==> src/rtl/l2_cpu_req_issuer_pkg.sv <==
// Shared types and encodings for the CPU-side L2 request issuer.
// Latency: n/a (types and constants only).
// Backpressure: n/a.
package l2_cpu_req_issuer_pkg;

    // Line geometry; both values must be powers of two.
    localparam int WORDS_PER_LINE = 4;
    localparam int BYTES_PER_WORD = 8;

    localparam int WORD_BITS     = BYTES_PER_WORD * 8;
    localparam int LINE_BITS     = WORDS_PER_LINE * WORD_BITS;
    localparam int ADDR_BITS     = 32;
    localparam int BYTE_OFF_BITS = $clog2(BYTES_PER_WORD);
    localparam int WORD_IDX_BITS = $clog2(WORDS_PER_LINE);
    localparam int HSIZE_BITS    = 3;
    localparam int CPU_MSG_BITS  = 2;
    localparam int BRESP_BITS    = 2;
    localparam int AMO_BITS      = 6;
    localparam int DCS_BITS      = 2;
    localparam int CID_BITS      = 4;
    localparam int STRAY_BITS    = 8;

    typedef logic [ADDR_BITS-1:0]                     addr_t;
    typedef logic [WORD_BITS-1:0]                     word_t;
    typedef logic [WORDS_PER_LINE-1:0][WORD_BITS-1:0] line_t;
    typedef logic [WORD_IDX_BITS-1:0]                 word_idx_t;
    typedef logic [HSIZE_BITS-1:0]                    hsize_t;
    typedef logic [CPU_MSG_BITS-1:0]                  cpu_msg_t;
    typedef logic [BRESP_BITS-1:0]                    bresp_t;

    // L2 request message encodings (spandex CPU-side messages).
    localparam cpu_msg_t CPU_READ  = 2'b00;
    localparam cpu_msg_t CPU_WRITE = 2'b01;

    // Write response encodings (AXI-style).
    localparam bresp_t BRESP_OKAY   = 2'b00;
    localparam bresp_t BRESP_EXOKAY = 2'b01;
    localparam bresp_t BRESP_SLVERR = 2'b10;
    localparam bresp_t BRESP_DECERR = 2'b11;

    typedef enum logic [2:0] {
        IDLE       = 3'd0,
        REQ        = 3'd1,
        WAIT_RD    = 3'd2,
        WAIT_WR    = 3'd3,
        RSP        = 3'd4,
        FLUSH_REQ  = 3'd5,
        FLUSH_WAIT = 3'd6,
        FENCE_REQ  = 3'd7
    } l2_issuer_state_t;

    // Word slot inside a line addressed by a byte address.
    function automatic word_idx_t word_index(input addr_t addr);
        return addr[BYTE_OFF_BITS +: WORD_IDX_BITS];
    endfunction

endpackage

==> src/rtl/l2_cpu_req_issuer_line_word_select.sv <==
// Picks one word out of a cache line by word index.
// Latency: combinational, zero cycles.
// Backpressure: none; pure datapath.
module line_word_select
    import l2_cpu_req_issuer_pkg::*;
(
    input  line_t     line,
    input  word_idx_t idx,
    output word_t     word
);

    // The line is a packed array of words, so the index selects a whole word lane.
    assign word = line[idx];

endmodule

==> src/rtl/l2_cpu_req_issuer.sv <==
// Core load/store/flush/fence port to single-outstanding L2 cpu_req transactions.
// Latency: request valid to L2 one cycle after core accept; core response one cycle after rd_rsp/bresp.
// Backpressure: core readies only in IDLE; every L2-facing valid holds its fields until ready.
module l2_cpu_req_issuer
    import l2_cpu_req_issuer_pkg::*;
(
    input  logic                    clk,
    input  logic                    rst,

    input  logic                    core_req_valid,
    output logic                    core_req_ready,
    input  logic                    core_req_we,
    input  logic [ADDR_BITS-1:0]    core_req_addr,
    input  logic [WORD_BITS-1:0]    core_req_wdata,
    input  logic [HSIZE_BITS-1:0]   core_req_hsize,
    input  logic [1:0]              core_req_hprot,

    output logic                    core_rsp_valid,
    input  logic                    core_rsp_ready,
    output logic [WORD_BITS-1:0]    core_rsp_rdata,
    output logic                    core_rsp_err,

    input  logic                    core_flush_valid,
    output logic                    core_flush_ready,
    input  logic                    core_flush_data,

    input  logic                    core_fence_valid,
    output logic                    core_fence_ready,
    input  logic [1:0]              core_fence_data,

    output logic                    l2_cpu_req_valid,
    input  logic                    l2_cpu_req_ready,
    output logic [CPU_MSG_BITS-1:0] l2_cpu_req_data_cpu_msg,
    output logic [HSIZE_BITS-1:0]   l2_cpu_req_data_hsize,
    output logic [1:0]              l2_cpu_req_data_hprot,
    output logic [ADDR_BITS-1:0]    l2_cpu_req_data_addr,
    output logic [WORD_BITS-1:0]    l2_cpu_req_data_word,
    output logic [AMO_BITS-1:0]     l2_cpu_req_data_amo,
    output logic                    l2_cpu_req_data_aq,
    output logic                    l2_cpu_req_data_rl,
    output logic                    l2_cpu_req_data_dcs_en,
    output logic                    l2_cpu_req_data_use_owner_pred,
    output logic [DCS_BITS-1:0]     l2_cpu_req_data_dcs,
    output logic [CID_BITS-1:0]     l2_cpu_req_data_pred_cid,

    input  logic                    l2_rd_rsp_valid,
    output logic                    l2_rd_rsp_ready,
    input  logic [LINE_BITS-1:0]    l2_rd_rsp_data_line,

    input  logic                    l2_bresp_valid,
    output logic                    l2_bresp_ready,
    input  logic [BRESP_BITS-1:0]   l2_bresp_data,

    output logic                    l2_flush_valid,
    input  logic                    l2_flush_ready,
    output logic                    l2_flush_data,

    output logic                    l2_fence_valid,
    input  logic                    l2_fence_ready,
    output logic [1:0]              l2_fence_data,

    input  logic                    flush_done,
    output logic [STRAY_BITS-1:0]   stray_cnt
);

    l2_issuer_state_t state_q;
    l2_issuer_state_t state_d;

    // Registered copy of the accepted operation; the core may change its inputs freely afterwards.
    logic             req_we_q;
    addr_t            req_addr_q;
    word_t            req_wdata_q;
    hsize_t           req_hsize_q;
    logic             req_hprot0_q;
    logic             flush_data_q;
    logic [1:0]       fence_data_q;

    // Response held for the core.
    word_t            rdata_q;
    logic             err_q;

    logic [STRAY_BITS-1:0] stray_q;
    logic [STRAY_BITS:0]   stray_sum;

    logic             grant_flush;
    logic             grant_fence;
    logic             grant_req;
    logic             rd_beat;
    logic             bresp_beat;
    logic             rd_stray;
    logic             wr_stray;
    word_t            sel_word;
    word_idx_t        word_idx;

    // Only hprot bit 0 carries meaning downstream; bit 1 is deliberately dropped.
    logic             unused_hprot;
    assign unused_hprot = core_req_hprot[1];

    // Priority flush > fence > req falls out of the ready decode below.
    assign grant_flush = core_flush_valid & core_flush_ready;
    assign grant_fence = core_fence_valid & core_fence_ready;
    assign grant_req   = core_req_valid   & core_req_ready;

    assign rd_beat     = l2_rd_rsp_valid & l2_rd_rsp_ready;
    assign bresp_beat  = l2_bresp_valid  & l2_bresp_ready;
    // Beats that arrive outside their wait state are accepted and thrown away.
    assign rd_stray    = rd_beat    & (state_q != WAIT_RD);
    assign wr_stray    = bresp_beat & (state_q != WAIT_WR);

    assign stray_sum   = {1'b0, stray_q} + {{STRAY_BITS{1'b0}}, rd_stray}
                                         + {{STRAY_BITS{1'b0}}, wr_stray};

    assign word_idx    = word_index(req_addr_q);

    line_word_select u_line_word_select (
        .line (l2_rd_rsp_data_line),
        .idx  (word_idx),
        .word (sel_word)
    );

    // State register.
    always_ff @(posedge clk) begin
        if (rst) begin
            state_q <= IDLE;
        end else begin
            state_q <= state_d;
        end
    end

    // Next-state decode: one operation at a time, each waits for its own completion.
    always_comb begin
        state_d = state_q;
        case (state_q)
            IDLE: begin
                if (core_flush_valid) begin
                    state_d = FLUSH_REQ;
                end else if (core_fence_valid) begin
                    state_d = FENCE_REQ;
                end else if (core_req_valid) begin
                    state_d = REQ;
                end
            end
            REQ: begin
                if (l2_cpu_req_ready) begin
                    state_d = req_we_q ? WAIT_WR : WAIT_RD;
                end
            end
            WAIT_RD: begin
                if (l2_rd_rsp_valid) begin
                    state_d = RSP;
                end
            end
            WAIT_WR: begin
                if (l2_bresp_valid) begin
                    state_d = RSP;
                end
            end
            RSP: begin
                if (core_rsp_ready) begin
                    state_d = IDLE;
                end
            end
            FLUSH_REQ: begin
                // A completion pulse coincident with the handshake must not be lost.
                if (l2_flush_ready) begin
                    state_d = flush_done ? IDLE : FLUSH_WAIT;
                end
            end
            FLUSH_WAIT: begin
                if (flush_done) begin
                    state_d = IDLE;
                end
            end
            FENCE_REQ: begin
                if (l2_fence_ready) begin
                    state_d = IDLE;
                end
            end
            default: begin
                state_d = IDLE;
            end
        endcase
    end

    // Handshake outputs decoded from the current state.
    always_comb begin
        core_req_ready   = 1'b0;
        core_flush_ready = 1'b0;
        core_fence_ready = 1'b0;
        core_rsp_valid   = 1'b0;
        l2_cpu_req_valid = 1'b0;
        l2_flush_valid   = 1'b0;
        l2_fence_valid   = 1'b0;
        l2_rd_rsp_ready  = (state_q != WAIT_WR);
        l2_bresp_ready   = (state_q != WAIT_RD);
        case (state_q)
            IDLE: begin
                core_flush_ready = 1'b1;
                core_fence_ready = ~core_flush_valid;
                core_req_ready   = ~core_flush_valid & ~core_fence_valid;
            end
            REQ:       l2_cpu_req_valid = 1'b1;
            RSP:       core_rsp_valid   = 1'b1;
            FLUSH_REQ: l2_flush_valid   = 1'b1;
            FENCE_REQ: l2_fence_valid   = 1'b1;
            default: begin
            end
        endcase
    end

    // Operation capture, response capture and stray beat accounting.
    always_ff @(posedge clk) begin
        if (rst) begin
            req_we_q     <= 1'b0;
            req_addr_q   <= '0;
            req_wdata_q  <= '0;
            req_hsize_q  <= '0;
            req_hprot0_q <= 1'b0;
            flush_data_q <= 1'b0;
            fence_data_q <= '0;
            rdata_q      <= '0;
            err_q        <= 1'b0;
            stray_q      <= '0;
        end else begin
            if (grant_flush) begin
                flush_data_q <= core_flush_data;
            end
            if (grant_fence) begin
                fence_data_q <= core_fence_data;
            end
            if (grant_req) begin
                req_we_q     <= core_req_we;
                req_addr_q   <= core_req_addr;
                req_wdata_q  <= core_req_wdata;
                req_hsize_q  <= core_req_hsize;
                req_hprot0_q <= core_req_hprot[0];
            end
            if (rd_beat && state_q == WAIT_RD) begin
                rdata_q <= sel_word;
                err_q   <= 1'b0;
            end
            if (bresp_beat && state_q == WAIT_WR) begin
                rdata_q <= '0;
                err_q   <= (l2_bresp_data != BRESP_OKAY);
            end
            stray_q <= stray_sum[STRAY_BITS] ? {STRAY_BITS{1'b1}} : stray_sum[STRAY_BITS-1:0];
        end
    end

    assign core_rsp_rdata                 = rdata_q;
    assign core_rsp_err                   = err_q;

    assign l2_cpu_req_data_cpu_msg        = req_we_q ? CPU_WRITE : CPU_READ;
    assign l2_cpu_req_data_hsize          = req_hsize_q;
    assign l2_cpu_req_data_hprot          = {1'b0, req_hprot0_q};
    assign l2_cpu_req_data_addr           = req_addr_q;
    assign l2_cpu_req_data_word           = req_wdata_q;
    // Plain loads and stores only: no atomics, ordering bits or coherence hints.
    assign l2_cpu_req_data_amo            = '0;
    assign l2_cpu_req_data_aq             = 1'b0;
    assign l2_cpu_req_data_rl             = 1'b0;
    assign l2_cpu_req_data_dcs_en         = 1'b0;
    assign l2_cpu_req_data_use_owner_pred = 1'b0;
    assign l2_cpu_req_data_dcs            = '0;
    assign l2_cpu_req_data_pred_cid       = '0;

    assign l2_flush_data                  = flush_data_q;
    assign l2_fence_data                  = fence_data_q;
    assign stray_cnt                      = stray_q;

endmodule
==> config.mk <==
export PLATFORM = asap7
export DESIGN_NAME = l2_cpu_req_issuer
export DESIGN_NICKNAME = d
export VERILOG_FILES = /design/src/rtl/l2_cpu_req_issuer_pkg.sv /design/src/rtl/l2_cpu_req_issuer_line_word_select.sv /design/src/rtl/l2_cpu_req_issuer.sv
export SDC_FILE = /design/constraint.sdc
export NUM_CORES = 1
export LEC_CHECK = 0
export BUFFER_PORTS_ARGS = -buffer_cell BUFx2_ASAP7_75t_R
export CORE_ASPECT_RATIO = 0.5
export CORE_MARGIN = 0.75
export CORE_UTILIZATION = 38
export CORNER = BC
export CTS_BUF_LIST = BUFx16f_ASAP7_75t_R
export DETAILED_ROUTE_END_ITERATION = 8
export GPL_TIMING_DRIVEN = 0
export PLACE_DENSITY = 0.83
export SETUP_SLACK_MARGIN = 30.0
export SLEW_MARGIN = 20
export SYNTH_ARGS = -nofsm -noshare
export SYNTH_HDL_FRONTEND = slang
export SYNTH_SLANG_ARGS = --single-unit
export TNS_END_PERCENT = 50
==> constraint.sdc <==
# times in ps, capacitances in fF
create_clock -name clk -period 250 [get_ports clk]
set_input_delay 25 -clock clk [delete_from_list [all_inputs] [get_ports clk]]
set_output_delay 25 -clock clk [all_outputs]
set_load 0.5 [all_outputs]
==> results of run 1 <==
synth_stat cells:
master / count / area, µm²
AO21x1: 105 / 9.19
AO32x1: 2 / 0.233
XNOR2x2: 3 / 0.481
BUFx2: 103 / 7.51
DFFHQNx1: 180 / 52.5
AND3x1: 7 / 0.612
NOR2x1: 2 / 0.175
INVx2: 3 / 0.175
AND2x4: 2 / 0.292
OA21x2: 5 / 0.510
AOI21x1: 7 / 0.816
AND2x2: 5 / 0.437
NAND2x1: 137 / 12.0
NAND2x2: 1 / 0.146
AND3x4: 1 / 0.204
TIELOx1: 1 / 0.0437
AND4x1: 1 / 0.102
NOR3x1: 1 / 0.160
BUFx6f: 10 / 1.46
INVx1: 316 / 13.8
OAI21x1: 68 / 7.93
OR3x1: 7 / 0.612
OR5x1: 2 / 0.233
BUFx3: 16 / 1.40
FAx1: 1 / 0.204
BUFx12f: 1 / 0.262
OR4x1: 3 / 0.306
OR2x2: 6 / 0.525
OA211x2: 296 / 34.5
registers in the layout, indices dropped and copies added, names as in the netlist:
signal                 flops
l2_flush_data              1
state_q                    3
l2_cpu_req_data_hsize      3
req_we_q                   1
core_rsp_err               1
stray_cnt                  8
l2_fence_data              2
l2_cpu_req_data_addr      32
l2_cpu_req_data_word      64
core_rsp_rdata            64
req_hprot0_q               1
layer usage:
metal  routed length (µm)  share of wire, %  GRT usage [%]  vias to the layer above
M3                   2500                48           27.3                     1357
M7                      0                 0              0                        -
M4                    560                11           3.51                      579
M1                      -                 -              -                     5674
M6                      3             0.057              0                        2
M5                    509               9.8           7.69                        6
M2                   1640                31           27.2                     7560
repair_timing:
action | 4_1_cts | 5_1_grt
pin swaps | 9 | 5
gates resized for setup | 12 | 31
cloned | 1 | 3
endpoints found under the hold margin | 104 | 0
endpoints found under the setup margin | 54 | 125
setup buffers | 13 | 3
hold buffers | 107 | 0
final cells by class:
type	instances	area, µm²
plain buffers	130	12.0
clock buffers	18	5.77
clock inverters	14	3.34
fillers	1949	169
inverters	319	14.1
multi-input cells	662	69.9
flip-flops and latches	180	52.5
well taps	128	3.73
tie cells	18	0.787
repair buffers	685	50.6
repair inverters	1	0.0583
cells by family after synthesis:
logic type | share of synthesized area, %
AOI/OAI and AO/OA | 36.2
buffers and inverters | 16.8
DFF | 35.7
and+or+nand+nor | 10.8
xor gates and xnor gates | 0.328
adders and majority gates | 0.139
other | 0.0298
worst paths after layout:
check | to | from
worst min register to register | stray_cnt[6]$_SDFF_PP0_ | stray_cnt[7]$_SDFF_PP0_
worst max register to register | stray_cnt[0]$_SDFF_PP0_ | state_q[1]$_SDFFE_PP0P_
worst min-delay path | l2_cpu_req_data_word[0]$_SDFFE_PP0P_ | core_req_wdata[0]
worst max-delay path | stray_cnt[0]$_SDFF_PP0_ | state_q[1]$_SDFFE_PP0P_
critical path, stage by stage (launching register included):
cell      delay, ps
DFFHQNx2         44
BUFx6f           16
INVx5             5
NAND2x2           8
AND2x4           15
FAx1             16
OR3x1            27
OR2x2            19
OR3x2            24
OR3x1            22
BUFx6f           16
AOI21x1           9
report_power, final:
group | internal, mW | switching, mW
sequential | 1.36 | 0.0500
clock | 0.717 | 0.579
combinational | 0.867 | 0.728
==> summary.txt, run 1 <==
Final layout
  – Most common cell after layout, fill and taps aside: BUFx2
  – Layout area overhead: 44.9%
  – Ant. Diodes: 0
  – Final core utilization: 55.7%
  – Final nets: between 2000 and 2500
  – Finished Layout Cells: ~2200
  – Layout cell share with drive strength beyond 1: ~58%
  – Post-route cell area: about 210 µm²
  – Commonest non-fill, non-tap cells in the layout: BUFx2, INVx1, OA211x2

Power
  – P per Cell Area: 20200 nW/µm²
  – Leakage: between 100 and 150 nW
  – Final Power: ~4.3 mW
  – VDD IR-drop max: slightly above 9 mV

Synthesis
  – Register area share after synthesis: 35.7%
  – Cells after synthesis: between 1000 and 1500
  – Synth cell types: 29
  – Mapped cell area: about 150 µm²
  – Mean Syn Cell Area: 0.114 µm²
  – #FFs+latches synth: 180
  – Ys Warns: 1

Job
  – Max Cap Viol: 0

Setup path
  – Nature of the critical path endpoint: flip-flop
  – R2R depth: 11
  – CP max FO: 6
  – WP data required: 282 ps
  – WS Path Type: flip-flop to flip-flop
  – FF-to-FF setup slack: 9 ps
  – Crit path DAT: ~270 ps
  – CP Launch Type: flip-flop

Hold path
  – Hold-critical path depth: 3
  – Worst hold path class: input pin to flip-flop

Routing
  – Remaining antenna violation count after routing: 0
  – Iteration-0 DRC Markers: approximately 330
  – Routed via count: approximately 15000
  – Ratio of routed vias to standard cells: ~7.0
  – Total Wirelength: between 5000 and 6000 µm
  – DRC: 0
  – DR WL/cell: between 2 and 2.5 µm
  – DRT Pass-1 Iters: 4

Timing
  – Final hold violations: 0
  – Final Max Tran Viols: 0
  – Final Cycle Share: between 90 and 100%
  – Hold_ws: around 1.1 ps
  – Clk_skew: 8.22 ps
  – Unrepaired setup endpoints after global routing: true
  – Fmax: about 4.2 GHz
  – Min Clock Period, post-route: between 200 and 250 ps
  – Relative slew slack: approximately four fifths
  – Final WS setup: around 9.1 ps
  – Tightest Pin Transition: 61.3 ps
  – Total negative slack: 0 ps
  – Final Setup Violations: 0

GRT
  – GR Overflow Total: 0
  – First-pass GRT wire length: 7590 µm
  – GRT Util Overall: between 10 and 15%
  – Number of global-route vias before repair: about 15000
  – Largest net degree at the start of global routing: 20

Placed design
  – Cell Area, Placed: a little under 200 µm²
  – Final GP Congestion: between 0.6 and 0.7
  – Post-place setup slack: -27.8 ps
  – Dpl cells: ~2000
  – Port Buffers: 559
  – Post-detail-place hpwl: approximately 4000 µm

Outcome
  – Status: finished, final reports clean

Clock network
  – H-tree levels: 4
  – TritonCTS Sinks: 180
  – Worst-Skew Late Latency: 53 ps
  – Clk buf depth: 2
  – CTS Root Cell: BUFx16f
  – CTS tree: built
  – CTS clock-pin slew for the worst setup and hold paths: 18 ps
  – Num CTS Buffers: 17

Floorplan
  – Top Ports: ~580
  – Width of the die: around 30 µm
  – Core Area: between 300 and 400 µm²
  – Standard-cell row count: 51
  – Die area: ~450 µm²
  – Die extent in y: 15.4 µm
  – Initial cell density of the core: slightly below 40%
No activity file was read; power rests on OpenSTA's default activity.
==> inputs of run 2 (changes only) <==
--- a/config.mk
+++ b/config.mk
@@ -5,9 +5,9 @@
 export SDC_FILE = /design/constraint.sdc
 export NUM_CORES = 1
 export LEC_CHECK = 0
+export ABC_AREA = 1
 export BUFFER_PORTS_ARGS = -buffer_cell BUFx2_ASAP7_75t_R
 export CORE_ASPECT_RATIO = 0.5
-export CORE_MARGIN = 0.75
 export CORE_UTILIZATION = 38
 export CORNER = BC
 export CTS_BUF_LIST = BUFx16f_ASAP7_75t_R
==> run 2 against run 1 <==
Net effect: synthesized area grew 1.4%; global-route usage shrank 0.50 points; routed wire length grew 0.82%; register-to-register slack gained 25 ps; sequential power grew 6%; critical endpoint is now stray_cnt[5]$_SDFF_PP0_; largest cell class unchanged; largest power group unchanged.
==> summary.txt, run 2 <==
Timing
  – Final WS setup: 33.9 ps (+24.8 ps)
  – Final Setup Violations: 0 (unchanged)
  – Final Max Tran Viols: 0 (unchanged)
  – Hold_ws: 2.59 ps (+1.51 ps)
  – Fmax: 4.63 GHz (+11%)
  – Relative slew slack: 81.3% (+0.50 points)
  – Tightest Pin Transition: 59.7 ps (-1.59 ps)
  – Final Cycle Share: 86.4% (-9.9 points)
  – Total negative slack: 0 ps (unchanged)
  – Clk_skew: 14.2 ps (+5.94 ps)
  – Min Clock Period, post-route: 216 ps (-24.8 ps)
  – Unrepaired setup endpoints after global routing: true
  – Final hold violations: 0 (unchanged)

Floorplan
  – Die area: 480 µm² (+6.3%)
  – Die extent in y: 16.0 µm (+3.9%)
  – Top Ports: 579 (unchanged)
  – Initial cell density of the core: 38.7% (+0.31 points)
  – Standard-cell row count: 51 (unchanged)
  – Core Area: 384 µm² (+0.58%)
  – Width of the die: 30.0 µm (+2.4%)

Final layout
  – Multi-input gate area: 78.1 µm² (+12%)
  – Most common cell after layout, fill and taps aside: BUFx2
  – Filler cells: 1914 (-1.8%)
  – Commonest non-fill, non-tap cells in the layout: BUFx2, OA21x2, INVx1
  – Ant. Diodes: 0 (unchanged)
  – Post-route cell area: 220 µm² (+3.4%)
  – Finished Layout Cells: 2179 (+1.1%)
  – Area of all sequential standard cells: 52.5 µm² (about the same)
  – Layout area overhead: 47.8%
  – Layout cell share with drive strength beyond 1: 58.8% (+0.74 points)
  – Final nets: 2414 (+1.0%)

Routing
  – DRT Pass-1 Iters: 4 (unchanged)
  – Routed via count: 14600 (-3.7%)
  – Iteration-0 DRC Markers: 219 (-34%)
  – Remaining antenna violation count after routing: 0 (unchanged)
  – Ratio of routed vias to standard cells: 6.71 (-4.7%)
  – DRC: 0 (unchanged)
  – DR WL/cell: 2.41 µm (-0.29%)
  – Total Wirelength: 5260 µm (+0.82%)

Power
  – Leakage: 140 nW (-4.4%)
  – VDD IR-drop max: 8.76 mV (-3.8%)
  – P per Cell Area: 20400 nW/µm² (+0.83%)

Placed design
  – Port Buffers: 559 (unchanged)
  – Final GP Congestion: 0.644 (+6.0%)
  – Cell Area, Placed: 194 µm² (+0.96%)
  – Dpl cells: 1934 (-3.1%)
  – Post-place setup slack: 11.8 ps (+39.6 ps)
  – Post-detail-place hpwl: 4090 µm (+0.37%)

Setup path
  – CP max FO: 7 (+1)
  – WS Path Type: flip-flop to flip-flop
  – CP Launch Type: flip-flop
  – FF-to-FF Start: state_q[2]$_SDFFE_PP0P_
  – Most frequent CP cell: NOR2x1
  – Cell Chain, Critical Path: BUFx6f, INVx8, NOR2x2, NOR2x1, FAx1, NOR2x1, AND2x4, NAND2x2, NOR2x1, XOR2x2, AOI21x1
  – Crit path DAT: 247 ps (-26 ps)
  – Worst reg2reg path endpoint: stray_cnt[5]$_SDFF_PP0_
  – FF-to-FF setup slack: 34 ps (+25 ps)
  – CP endpoint: stray_cnt[5]$_SDFF_PP0_
  – R2R depth: 11 (unchanged)
  – Nature of the critical path endpoint: flip-flop
  – Crit path from: state_q[2]$_SDFFE_PP0P_
  – Max stage delay cell, worst path: DFFHQNx1
  – WP data required: 281 ps (about the same)
  – Slowest stage delay, CP: 39 ps (-5 ps)

GRT
  – M4 Resource Use GR: 4.25% (+0.74 points)
  – Largest net degree at the start of global routing: 21 (+5.0%)
  – Global Route M3 Usage: 26.1% (-1.2 points)
  – GRT Util Overall: 13.0% (-0.50 points)
  – M2 GRT Util: 24.1% (-3.1 points)
  – Most Crowded Layer GR: M3
  – GR Overflow Total: 0 (unchanged)
  – Number of global-route vias before repair: 14200 (-3.2%)
  – First-pass GRT wire length: 7740 µm (+1.9%)

Synthesis
  – Mean Syn Cell Area: 0.121 µm² (+6.5%)
  – Post-synth top cells: OA21x2, INVx1, DFFHQNx1
  – Cells after synthesis: 1230 (-4.8%)
  – Synth top area share: 35.3% (-0.49 points)
  – #FFs+latches synth: 180 (unchanged)
  – Async SR Flop Fraction: 0% (unchanged)
  – Synth cell types: 28 (-3.4%)
  – Area leader, netlist: DFFHQNx1
  – Mapped cell area: 149 µm² (+1.4%)
  – Area contributors post-synth: DFFHQNx1, OA21x2, AOI21x1
  – Ys Warns: 1 (unchanged)
  – Most used DFF post-synth: DFFHQNx1
  – Count leader, synth: OA21x2
  – Register area share after synthesis: 35.3% (-0.49 points)

Outcome
  – Status: finished, final reports clean

Clock network
  – CTS clock-pin slew for the worst setup and hold paths: 13 ps (-5 ps)
  – CTS Root Cell: BUFx16f
  – Num CTS Buffers: 17 (unchanged)
  – H-tree levels: 4 (unchanged)
  – Worst-Skew Late Latency: 54 ps (+2 ps)
  – CTS tree: built
  – TritonCTS Sinks: 180 (unchanged)
  – Clk buf depth: 2 (unchanged)

Hold path
  – Worst hold path class: input pin to flip-flop

Job
  – Max Cap Viol: 0 (unchanged)
-- run 2: power breakdown --
group	switching [mW]	total (mW)	internal (mW)
combinational	0.832	1.71	0.878
clock	0.589	1.28	0.691
sequential	0.109	1.49	1.38
total	1.53	4.48	2.95
-- run 2: what timing repair did --
item,in CTS,in global routing
endpoints found under the setup margin,68,101
hold endpoints to repair,104,12
setup buffers,3,10
hold buffers,188,12
pin swaps,1,7
gates resized for setup,13,14
-- run 2: logic make-up after synthesis --
group,synth area share [%]
AO/OA/AOI/OAI,44.2
XOR/XNOR,0.539
adder cells (fa/ha/maj),0.137
flip-flops,35.3
buffers and inverters,12.5
AND/OR/NAND/NOR,7.31
other,0.0294
-- run 2: worst min-delay path by stage --
| stage | endpoint | depth (start not counted) | start | slack (ps) |
|---|---|---|---|---|
| 6_report | core_rsp_rdata[25]$_SDFFE_PP0P_ | 4 | l2_rd_rsp_data_line[153] | 3 |
| 4_1_cts | l2_cpu_req_data_word[55]$_SDFFE_PP0P_ | 4 | core_req_wdata[55] | 0.1 |
| 3_5_place_dp | l2_cpu_req_data_word[19]$_SDFFE_PP0P_ | 1 | l2_cpu_req_data_word[19]$_SDFFE_PP0P_ | 36 |
| 2_1_floorplan | l2_cpu_req_data_addr[30]$_SDFFE_PP0P_ | 2 | core_req_addr[30] | 27 |
| 5_1_grt | core_rsp_rdata[24]$_SDFFE_PP0P_ | 4 | l2_rd_rsp_data_line[152] | 1 |
| 3_3_place_gp | l2_cpu_req_data_word[34]$_SDFFE_PP0P_ | 1 | l2_cpu_req_data_word[34]$_SDFFE_PP0P_ | 36 |
-- run 2: stage by stage --
stage	total power, mW	utilization, %
floorplan	2.62	-
global placement	3.08	50.5
detailed placement	3.10	50.5
CTS	4.43	56.7
global route	4.60	57.3
finish	4.48	57.3
-- run 2: per-layer routing --
layer / up-vias / part of all wire, % / wire length, µm
M1: 5615 / - / -
M2: 7306 / 31 / 1620
M3: 1097 / 47 / 2470
M4: 599 / 9.7 / 508
M5: 4 / 12 / 657
M6: 0 / 0.057 / 3
M7: - / 0 / 0
-- run 2: layout make-up --
type / count / share of cell area (%)
inverters: 195 / 3.95
clock buffers: 17 / 2.48
flip-flops and latches: 180 / 23.8
multi-input cells: 735 / 35.5
well taps: 128 / 1.70
clock inverters: 15 / 1.80
repair buffers: 772 / 25.7
tie cells: 18 / 0.358
plain buffers: 119 / 4.74
-- run 2: critical path: cells and delay by family, from the launching register on --
kind                       cells  cell delay, ps
DFF                            1              39
buffers and inverters          2              24
xor gates and xnor gates       1              20
adders and majority gates      1              24
AOI/OAI and AO/OA              1               8
and+or+nand+nor                6              76
==> inputs of run 3 (changes only) <==
--- a/config.mk
+++ b/config.mk
@@ -7,10 +7,11 @@
 export LEC_CHECK = 0
 export ABC_AREA = 1
 export BUFFER_PORTS_ARGS = -buffer_cell BUFx2_ASAP7_75t_R
-export CORE_ASPECT_RATIO = 0.5
+export CORE_ASPECT_RATIO = 1.4
 export CORE_UTILIZATION = 38
 export CORNER = BC
 export CTS_BUF_LIST = BUFx16f_ASAP7_75t_R
+export CTS_CLUSTER_DIAMETER = 50
 export DETAILED_ROUTE_END_ITERATION = 8
 export GPL_TIMING_DRIVEN = 0
 export PLACE_DENSITY = 0.83
==> run 3 against run 2 <==
Net effect: global-route usage up 0.66 points; sequential share of layout area up 0.057 points; die area down 0.77%; power up 0.62%; cell count up 1.5%; via count up 0.62%; sequential power about the same; sequential cell count unchanged; count of clock-buffer cells in the layout up 2; critical path type unchanged.
==> summary.txt, run 3 (synthesized netlist as in run 2, its figures left out) <==
Outcome
  – Status: finished, final reports clean

Timing
  – Final hold violations: 0 (unchanged)
  – Min Clock Period, post-route: 213 ps (-2.62 ps)
  – Final Setup Violations: 0 (unchanged)
  – Final Max Tran Viols: 0 (unchanged)
  – Tightest Pin Transition: 58.4 ps (-1.28 ps)
  – Relative slew slack: 81.7% (+0.40 points)
  – Unrepaired setup endpoints after global routing: true
  – Total negative slack: 0 ps (unchanged)
  – Hold_ws: 3.70 ps (+1.11 ps)
  – Fmax: 4.68 GHz (+1.2%)
  – Final Cycle Share: 85.4% (-1.0 points)
  – Clk_skew: 4.90 ps (-9.26 ps)

GRT
  – First-pass GRT wire length: 8030 µm (+3.8%)
  – Number of global-route vias before repair: 14200 (+0.20%)
  – Largest net degree at the start of global routing: 20 (-4.8%)
  – GRT Util Overall: 13.6% (+0.66 points)
  – GR Overflow Total: 0 (unchanged)

Final layout
  – Filler cells: 1692 (-12%)
  – Layout area overhead: 47.5%
  – Most common cell after layout, fill and taps aside: BUFx2
  – Layout cell share with drive strength beyond 1: 58.6% (-0.17 points)
  – Area of all sequential standard cells: 52.5 µm² (unchanged)
  – Final nets: 2403 (-0.46%)
  – Multi-input gate area: 78.1 µm² (about the same)
  – Ant. Diodes: 0 (unchanged)
  – Commonest non-fill, non-tap cells in the layout: BUFx2, OA21x2, INVx1

Hold path
  – Hold path start: l2_rd_rsp_data_line[179]
  – Worst hold path class: input pin to flip-flop
  – Hold-critical path depth: 4 (unchanged)
  – Hold EP: core_rsp_rdata[51]$_SDFFE_PP0P_

Placed design
  – Final GP Congestion: 0.649 (+0.67%)
  – Port Buffers: 559 (unchanged)
  – Post-detail-place hpwl: 4230 µm (+3.4%)

Setup path
  – WP data required: 287 ps (+6 ps)
  – CP max FO: 10 (+3)
  – CP Launch Type: flip-flop
  – FF-to-FF setup slack: 37 ps (+3 ps)
  – FF-to-FF Start: state_q[0]$_SDFFE_PP0P_
  – Nature of the critical path endpoint: flip-flop
  – WS Path Type: flip-flop to flip-flop
  – R2R depth: 10 (-1)
  – Crit path DAT: 251 ps (+3 ps)
  – Worst reg2reg path endpoint: l2_cpu_req_data_addr[28]$_SDFFE_PP0P_

Routing
  – DRT Pass-1 Iters: 4 (unchanged)
  – DRC: 0 (unchanged)
  – Remaining antenna violation count after routing: 0 (unchanged)
  – Ratio of routed vias to standard cells: 6.65 (-0.89%)
  – Routed via count: 14700 (+0.62%)
  – Total Wirelength: 5480 µm (+4.0%)
  – DR WL/cell: 2.48 µm (+2.5%)
  – Iteration-0 DRC Markers: 173 (-21%)

Floorplan
  – Initial cell density of the core: 38.4% (-0.30 points)
  – Standard-cell row count: 86 (+69%)
  – Die area: 476 µm² (-0.77%)
  – Die extent in y: 25.4 µm (+59%)
  – Top Ports: 579 (unchanged)
  – Core Area: 387 µm² (+0.79%)
  – Width of the die: 18.7 µm (-38%)

Clock network
  – Clk buf depth: 2 (unchanged)
  – TritonCTS Sinks: 180 (unchanged)
  – Worst-Skew Late Latency: 48 ps (-6 ps)
  – CTS tree: built
  – CTS Root Cell: BUFx16f
  – CTS clock-pin slew for the worst setup and hold paths: 13 ps (about the same)
  – Num CTS Buffers: 17 (unchanged)
  – H-tree levels: 4 (unchanged)

Job
  – Max Cap Viol: 0 (unchanged)

Power
  – Leakage: 139 nW (-0.55%)
  – VDD IR-drop max: 8.29 mV (-5.4%)
  – Final Power: 4.51 mW (+0.62%)
  – P per Cell Area: 20500 nW/µm² (+0.86%)
run 3: cell count changes in the layout (fill, tap and decap cells not counted), moves of 2 or more:
| cell | change |
|---|---|
| BUFx2 | +2 |
| BUFx3 | -5 |
| CKINVDCx8 | -4 |
| BUFx4f | -8 |
| CKINVDCx6p67 | +3 |
| BUFx16f | +2 |
| INVx6 | +2 |
| CKINVDCx5p33 | -3 |
run 3: repair_timing:
action / in CTS / in global routing
hold buffers: 196 / 0
pin swaps: 3 / 4
setup endpoints to repair: 68 / 39
resized for setup: 3 / 8
endpoints found under the hold margin: 104 / 0
setup buffers: 2 / 4
run 3: power breakdown:
part           internal (mW)  switching (mW)  leakage [nW]
Clock                  0.750           0.575          7.71
Combinational          0.854           0.833           102
Sequential              1.38           0.114          29.5
Total                   2.99            1.52           139
run 3: area by class of cell:
class / count / share of cell area [%]
Multi-Input combinational cell: 735 / 35.6
Timing Repair Buffer: 761 / 25.3
Sequential cell: 180 / 23.9
Buffer: 119 / 4.60
Inverter: 195 / 3.93
Clock buffer: 19 / 2.78
Tap cell: 172 / 2.28
Clock inverter: 13 / 1.27
Tie cell: 18 / 0.359
run 3: metrics by stage:
stage	cell area, µm²	util, %	setup slack [ps]	std cells
finish	220	56.7	36.5	2212
global route	220	56.7	28.5	2212
CTS	219	56.5	23.2	2208
detailed placement	196	50.5	17.9	1978
global placement	196	50.5	22.4	1978
floorplan	150	-	31.9	1247
run 3: worst max-delay path, cell delays in order (launching register included):
cell and delay, ps:
DFFHQNx1 34, BUFx3 21, NAND2x2 16, NOR2x2 15, NAND2x2 14, NOR2x2 15, NAND2x2 14, BUFx6f 20
BUFx6f 20, OAI21x1 12, AOI21x1 13
run 3: how the worst max path moves through the flow:
| stage | depth (start not counted) | slack (ps) | endpoint | startpoint |
|---|---|---|---|---|
| after floorplan | 11 | 32 | stray_cnt[5]$_SDFF_PP0_ | state_q[2]$_SDFFE_PP0P_ |
| after global placement | 11 | 22 | stray_cnt[5]$_SDFF_PP0_ | state_q[2]$_SDFFE_PP0P_ |
| after detailed placement | 10 | 18 | stray_cnt[6]$_SDFF_PP0_ | state_q[2]$_SDFFE_PP0P_ |
| after CTS | 11 | 23 | stray_cnt[5]$_SDFF_PP0_ | state_q[2]$_SDFFE_PP0P_ |
| after global routing | 11 | 28 | stray_cnt[5]$_SDFF_PP0_ | state_q[2]$_SDFFE_PP0P_ |
| final | 10 | 37 | l2_cpu_req_data_addr[28]$_SDFFE_PP0P_ | state_q[0]$_SDFFE_PP0P_ |
run 3: routing by layer:
metal,vias up,routed length (µm),track usage [%]
M4,203,1080,9.08
M6,0,0,0
M7,-,0,0
M1,5593,-,-
M2,7559,1660,26.3
M5,0,197,3.62
M3,1356,2540,27.6
